[config.mk]
export PLATFORM = ihp-sg13g2
export DESIGN_NAME = pipe_addsub
export DESIGN_NICKNAME = d
export VERILOG_FILES = /design/src/rtl/pipe_addsub.sv
export SDC_FILE = /design/constraint.sdc
export NUM_CORES = 1
export LEC_CHECK = 0
export BUFFER_PORTS_ARGS = -buffer_cell sg13g2_buf_2
export CORE_ASPECT_RATIO = 0.5
export CORE_MARGIN = 24
export CORE_UTILIZATION = 63
export CTS_CLUSTER_DIAMETER = 120
export CTS_CLUSTER_SIZE = 6
export DETAILED_ROUTE_END_ITERATION = 7
export GPL_ROUTABILITY_DRIVEN = 0
export MAX_ROUTING_LAYER = Metal4
export PLACE_DENSITY = 0.91
export RECOVER_POWER = 50
export SLEW_MARGIN = 20
export SYNTH_ARGS = -nofsm -noshare
export SYNTH_HDL_FRONTEND = slang
export SYNTH_SLANG_ARGS = --single-unit
[constraint.sdc]
create_clock -name clk -period 3.4 [get_ports clk]
set_input_delay 0.17 -clock clk [delete_from_list [all_inputs] [get_ports clk]]
set_output_delay 0.17 -clock clk [all_outputs]
set_load 0.05 [all_outputs]
[src/rtl/pipe_addsub.sv]
// Elastic pipelined adder/subtractor with per-stage valid bits and bubble collapse.
// Define PIPE_ADDSUB_SAT_EN to clamp overflowing results instead of wrapping them.
module pipe_addsub #(
    parameter int WIDTH  = 16,
    parameter int STAGES = 3
) (
    input  logic             clk,
    input  logic             rst_n,
    input  logic             in_valid,
    output logic             in_ready,
    input  logic [WIDTH-1:0] a,
    input  logic [WIDTH-1:0] b,
    input  logic             sub,
    output logic             out_valid,
    input  logic             out_ready,
    output logic [WIDTH-1:0] out,
    output logic             carry,
    output logic             ovf,
    output logic [3:0]       count
);

`ifdef PIPE_ADDSUB_SAT_EN
    function automatic logic signed [WIDTH-1:0] sat_clamp(
        input logic [WIDTH-1:0] val,
        input logic             ovf_in,
        input logic             a_sign
    );
        if (!ovf_in) return val;
        return a_sign ? {1'b1, {(WIDTH-1){1'b0}}} : {1'b0, {(WIDTH-1){1'b1}}};
    endfunction
`endif

    logic [WIDTH-1:0] b_eff_p0;
    logic [WIDTH:0]   sum_p0;
    logic [WIDTH-1:0] res_p0;
    logic             cy_p0;
    logic             ovf_p0;

    logic [WIDTH-1:0] res_p [1:STAGES];
    logic [STAGES:1]  cy_p;
    logic [STAGES:1]  ovf_p;
    logic [STAGES:1]  vld_p;
    logic [STAGES:1]  ld;

    // Stage 0: combinational add/sub and signed-overflow detection
    always_comb begin
        b_eff_p0 = sub ? ~b : b;
        sum_p0   = {1'b0, a} + {1'b0, b_eff_p0} + {{WIDTH{1'b0}}, sub};
        cy_p0    = sum_p0[WIDTH];
        ovf_p0   = (a[WIDTH-1] == b_eff_p0[WIDTH-1]) && (sum_p0[WIDTH-1] != a[WIDTH-1]);
`ifdef PIPE_ADDSUB_SAT_EN
        res_p0   = sat_clamp(sum_p0[WIDTH-1:0], ovf_p0, a[WIDTH-1]);
`else
        res_p0   = sum_p0[WIDTH-1:0];
`endif
    end

    // A stage may load if it is empty or everything downstream of it can advance.
    always_comb begin : load_chain
        logic nxt;
        nxt = out_ready;
        ld  = '0;
        for (int i = STAGES; i >= 1; i--) begin
            nxt   = !vld_p[i] || nxt;
            ld[i] = nxt;
        end
    end

    assign in_ready = rst_n && ld[1];

    // Stages 1..STAGES: result registers and valid bits
    always_ff @(posedge clk) begin
        if (!rst_n) begin
            vld_p <= '0;
            cy_p  <= '0;
            ovf_p <= '0;
            for (int i = 1; i <= STAGES; i++) begin
                res_p[i] <= '0;
            end
        end else begin
            if (ld[1]) begin
                vld_p[1] <= in_valid;
                res_p[1] <= res_p0;
                cy_p[1]  <= cy_p0;
                ovf_p[1] <= ovf_p0;
            end
            for (int i = 2; i <= STAGES; i++) begin
                if (ld[i]) begin
                    vld_p[i] <= vld_p[i-1];
                    res_p[i] <= res_p[i-1];
                    cy_p[i]  <= cy_p[i-1];
                    ovf_p[i] <= ovf_p[i-1];
                end
            end
        end
    end

    always_comb begin
        count = '0;
        for (int i = 1; i <= STAGES; i++) begin
            count = count + 4'(vld_p[i]);
        end
    end

    assign out_valid = vld_p[STAGES];
    assign out       = res_p[STAGES];
    assign carry     = cy_p[STAGES];
    assign ovf       = ovf_p[STAGES];

endmodule

==> metrics.md <==
| Metric | Value |
|---|---|
| Status | complete, but fails checks |
| Failing checks | max-fanout violations |
| Drt drc | 0 |
| Setup WS post-layout | 1.27 ns |
| Cts bufs inserted | 17 |
| Sw frac | 19.8% |
| Hold path depth | 3 |
| Dpl ws | slightly above 1 ns |
| Max H-tree Level | 4 |
| Combinational power share | 12.1% |
| Worst-margin pin slew | 0.295 ns |
| # rows | 18 |
| Die width | 196 um |
| Metal3 WL post-DR | between 6 and 7 mm |
| Rel. slew slack | 88.2% |
| Clk slew on worst S/H paths | 0.03 ns |
| Critical path data required time | approximately 3.6 ns |
| Gates resized, CTS repair | 0 |
| Synth Flop Type | dfrbpq_1 |
| Die height | 122 um |
| Cell area after synthesis | a little under 7000 um2 |
| Hold worst-path end | vld_p[3] |
| CTS tree | done |
| Drt initial violations | 192 |
| Initial antenna violation count | 0 |
| Fmax | 469 MHz |
| Internal power | approximately 0.0018 W |
| # nets final | 651 |
| Ys Warns | 2 |
| Max FO, Critical Path | 8 |
| Core footprint | 10,000 um2 |
| Crit-path most repeated cell | o21ai_1 |
| Syn_area_per_cell | about 14 um2 |
| Port Buf Inserts | 58 |
| Via count | 3,600 |
| Pleak | 162 nW |
| Routed len/inst | 22.1 um |
| Crit Path Class | primary input to register |
| Sequential group share of total power | 45.2% |
| Min Tclk post-route | about 2.1 ns |
| Final Skew | 0.00666 ns |
| Net switching power | 0.000445 W |
| Final period util | 62.7% |
| Routed WL | around 14 mm |
| Die area | around 24,000 um2 |
| CP Capture Type | register |
| Synth cell types | 32 |
| Biggest cell delay along the critical path | ~0.26 ns |
| Power per cell area | 269 nW/um2 |
| Tap Count | 0 |
| Largest net degree at the start of global routing | 17 |
| Worst hold path class | primary input to register |
| Antenna diode count | 0 |
| Slowest CP cell | nor4_2 |
| Fillers | ~390 |
| Worst-Skew Late Latency | 0.29 ns |
| Hpwl dp | around 10 mm |
| Flops & latches, synth | 57 |
| Longest Clk Path Bufs | 2 |
| First-pass GRT wire length | 22.1 mm |
| Avg Vias per Cell | 5.82 |
| Share of post-route cells with drive strength above 1 | 9.21% |
| Max_cap viols | 0 |
| Pre-antenna DRT Iters | 4 |
| Critical-path cell list | buf_2 -> buf_1 -> nor2_1 -> o21ai_1 -> nand3_1 -> a22oi_1 -> a22oi_1 -> nor4_2 -> o21ai_1 -> a21oi_2 -> o21ai_1 -> a221oi_1 -> mux2_1 -> o21ai_1 |
| Final hold vios | 0 |
| Worst hold slack | 0.0670 ns |
| Reg2Reg Depth | 8 |
| Reg-to-Reg Start | vld_p[3] |
| # setup viols final | 0 |
| Flop2flop setup slack | about 1.7 ns |
| Clk sinks | 57 |
| Metal4 WL | roughly 500 um |
| CP startpoint kind | primary input |
| P&R area growth vs syn | 21.8% |
| GRT Resource Usage Total | 11.0% |
| Number of global-route vias before repair | 3,700 |
| Max-fanout violation count | 1 |
| Part of the power in the clock network | between 40 and 50% |
| Post-CTS Hold Buffers | 0 |
| Setup bufs post-CTS | 0 |
| Hold path start | rst_n |
| Final setup TNS | 0 ns |
| Post-Syn Instances | 504 |
| CTS root buffer | buf_8 |
| Fin. max-slew vios | 0 |
| Top Ports | 61 |
| Register area share after synthesis | between 40% and 50% |
| DRT antenna net count | 0 |
| Wl on Metal2 | 7.02 mm |
| Max IR drop VDD | 3.63 mV |
| Tot Pwr | 0.00225 W |
| Grt ovf | 0 |
| DP Area | approximately 7600 um2 |
| Crit Reg-Reg Endpoint | res_p[0][19] |
| Initial core utilization | between 60% and 70% |
| Design Area, Final | 8370 um2 |
| Critical path arrival | 2.29 ns |
| RSZ-0062 raised after global routing | false |
==> final cells by class <==
cell class / instances / area [um2] / area share (%)
multi-input combinational: 370 / 3540 / 42.3
inverter: 21 / 114 / 1.37
clock inverter: 7 / 38.1 / 0.455
tie: 59 / 428 / 5.11
sequential: 57 / 2790 / 33.4
timing repair buffer: 88 / 706 / 8.43
clock buffer: 17 / 749 / 8.95
==> metal layers <==
| layer | global-route usage, % | share of wire (%) |
|---|---|---|
| Metal5 | - | 0 |
| Metal4 | 0 | 3.6 |
| Metal2 | 20.1 | 51 |
| Metal3 | 12.5 | 45 |
==> through the flow <==
step                      util (%)  std cells
after floorplan                  -        561
after global placement        76.0        595
after detailed placement      76.0        595
after CTS                     83.9        619
after global routing          83.5        619
final                         83.5        619
==> flip-flops by register name, summed over array words and instances (netlist names) <==
| name | count |
|---|---|
| cy_p | 3 |
| ovf_p | 3 |
| res_p | 48 |
| vld_p | 3 |
==> kinds of logic (layout without fill, tap and decap cells) <==
| kind of cell | Yosys count | count (layout) | share of synthesized area [%] |
|---|---|---|---|
| AOI/OAI and AO/OA | 125 | 125 | 18.0 |
| xor gates and xnor gates | 41 | 41 | 8.66 |
| buffers and inverters | 75 | 133 | 7.58 |
| DFF | 57 | 57 | 40.6 |
| muxes | 2 | 2 | 0.528 |
| other | 2 | 59 | 0.211 |
| and+or+nand+nor | 202 | 202 | 24.4 |
==> power groups by stage <==
stage                     sequential, W  combinational [W]  clock [W]
final                           0.00102           0.000273   0.000959
after global routing            0.00102           0.000304    0.00100
after CTS                       0.00102           0.000272   0.000968
after detailed placement        0.00102           0.000267          0
after global placement          0.00102           0.000259          0
after floorplan                 0.00101           0.000205          0
==> cells in the mapped netlist, types with 2 or more instances <==
cell,instances,area share [%]
and2_1,9,1.2
or3_1,2,0.37
or4_1,2,0.42
a21o_1,8,1.5
and3_1,2,0.37
mux2_1,2,0.53
nand2_1,96,10
nor3_1,13,1.7
a21oi_1,54,7.1
inv_1,21,1.7
nand2b_1,26,3.4
buf_2,4,0.53
nor4_2,2,0.63
nor4_1,5,0.79
a221oi_1,9,1.9
o21ai_1,43,5.7
nor2_1,29,3.1
xnor2_1,30,6.3
a22oi_1,10,1.6
nor2b_1,3,0.40
xor2_1,11,2.3
nand3_1,6,0.79
buf_1,49,5.2
or2_1,4,0.53
dfrbpq_1,57,41
==> worst max-delay path: cells and delay by family <==
family / cells / cell delay [ns]
AO/OA/AOI/OAI: 8 / 1.14
multiplexers: 1 / 0.22
buffers and inverters: 2 / 0.28
AND/OR/NAND/NOR: 3 / 0.48
==> worst max path at each step <==
stage / start / end / slack (ns) / depth (start not counted)
final: sub / res_p[0][29] / 1.27 / 14
after global routing: sub / res_p[0][29] / 1.08 / 14
after global placement: sub / res_p[0][29] / 1.18 / 14
after detailed placement: sub / res_p[0][29] / 1.03 / 14
after CTS: sub / res_p[0][29] / 1.33 / 14
after floorplan: b[0] / res_p[0][29] / 1.41 / 13
==> cell usage in the layout (no fill, tap or decap) <==
master     n
a21o_1     8
a21oi_1   54
a21oi_2    1
a221oi_1   9
a22oi_1   10
and2_1     9
and3_1     2
and4_1     1
buf_1     51
buf_16    16
buf_2     37
buf_8      1
dfrbpq_1  57
inv_1     28
mux2_1     2
nand2_1   96
nand2b_1  26
nand3_1    6
nand3b_1   1
nand4_1    1
nor2_1    29
nor2b_1    3
nor3_1    13
nor4_1     5
nor4_2     2
o21ai_1   43
or2_1      4
or3_1      2
or4_1      2
tiehi     57
tielo      2
xnor2_1   30
xor2_1    11
No activity file was read; power rests on OpenSTA's default activity.
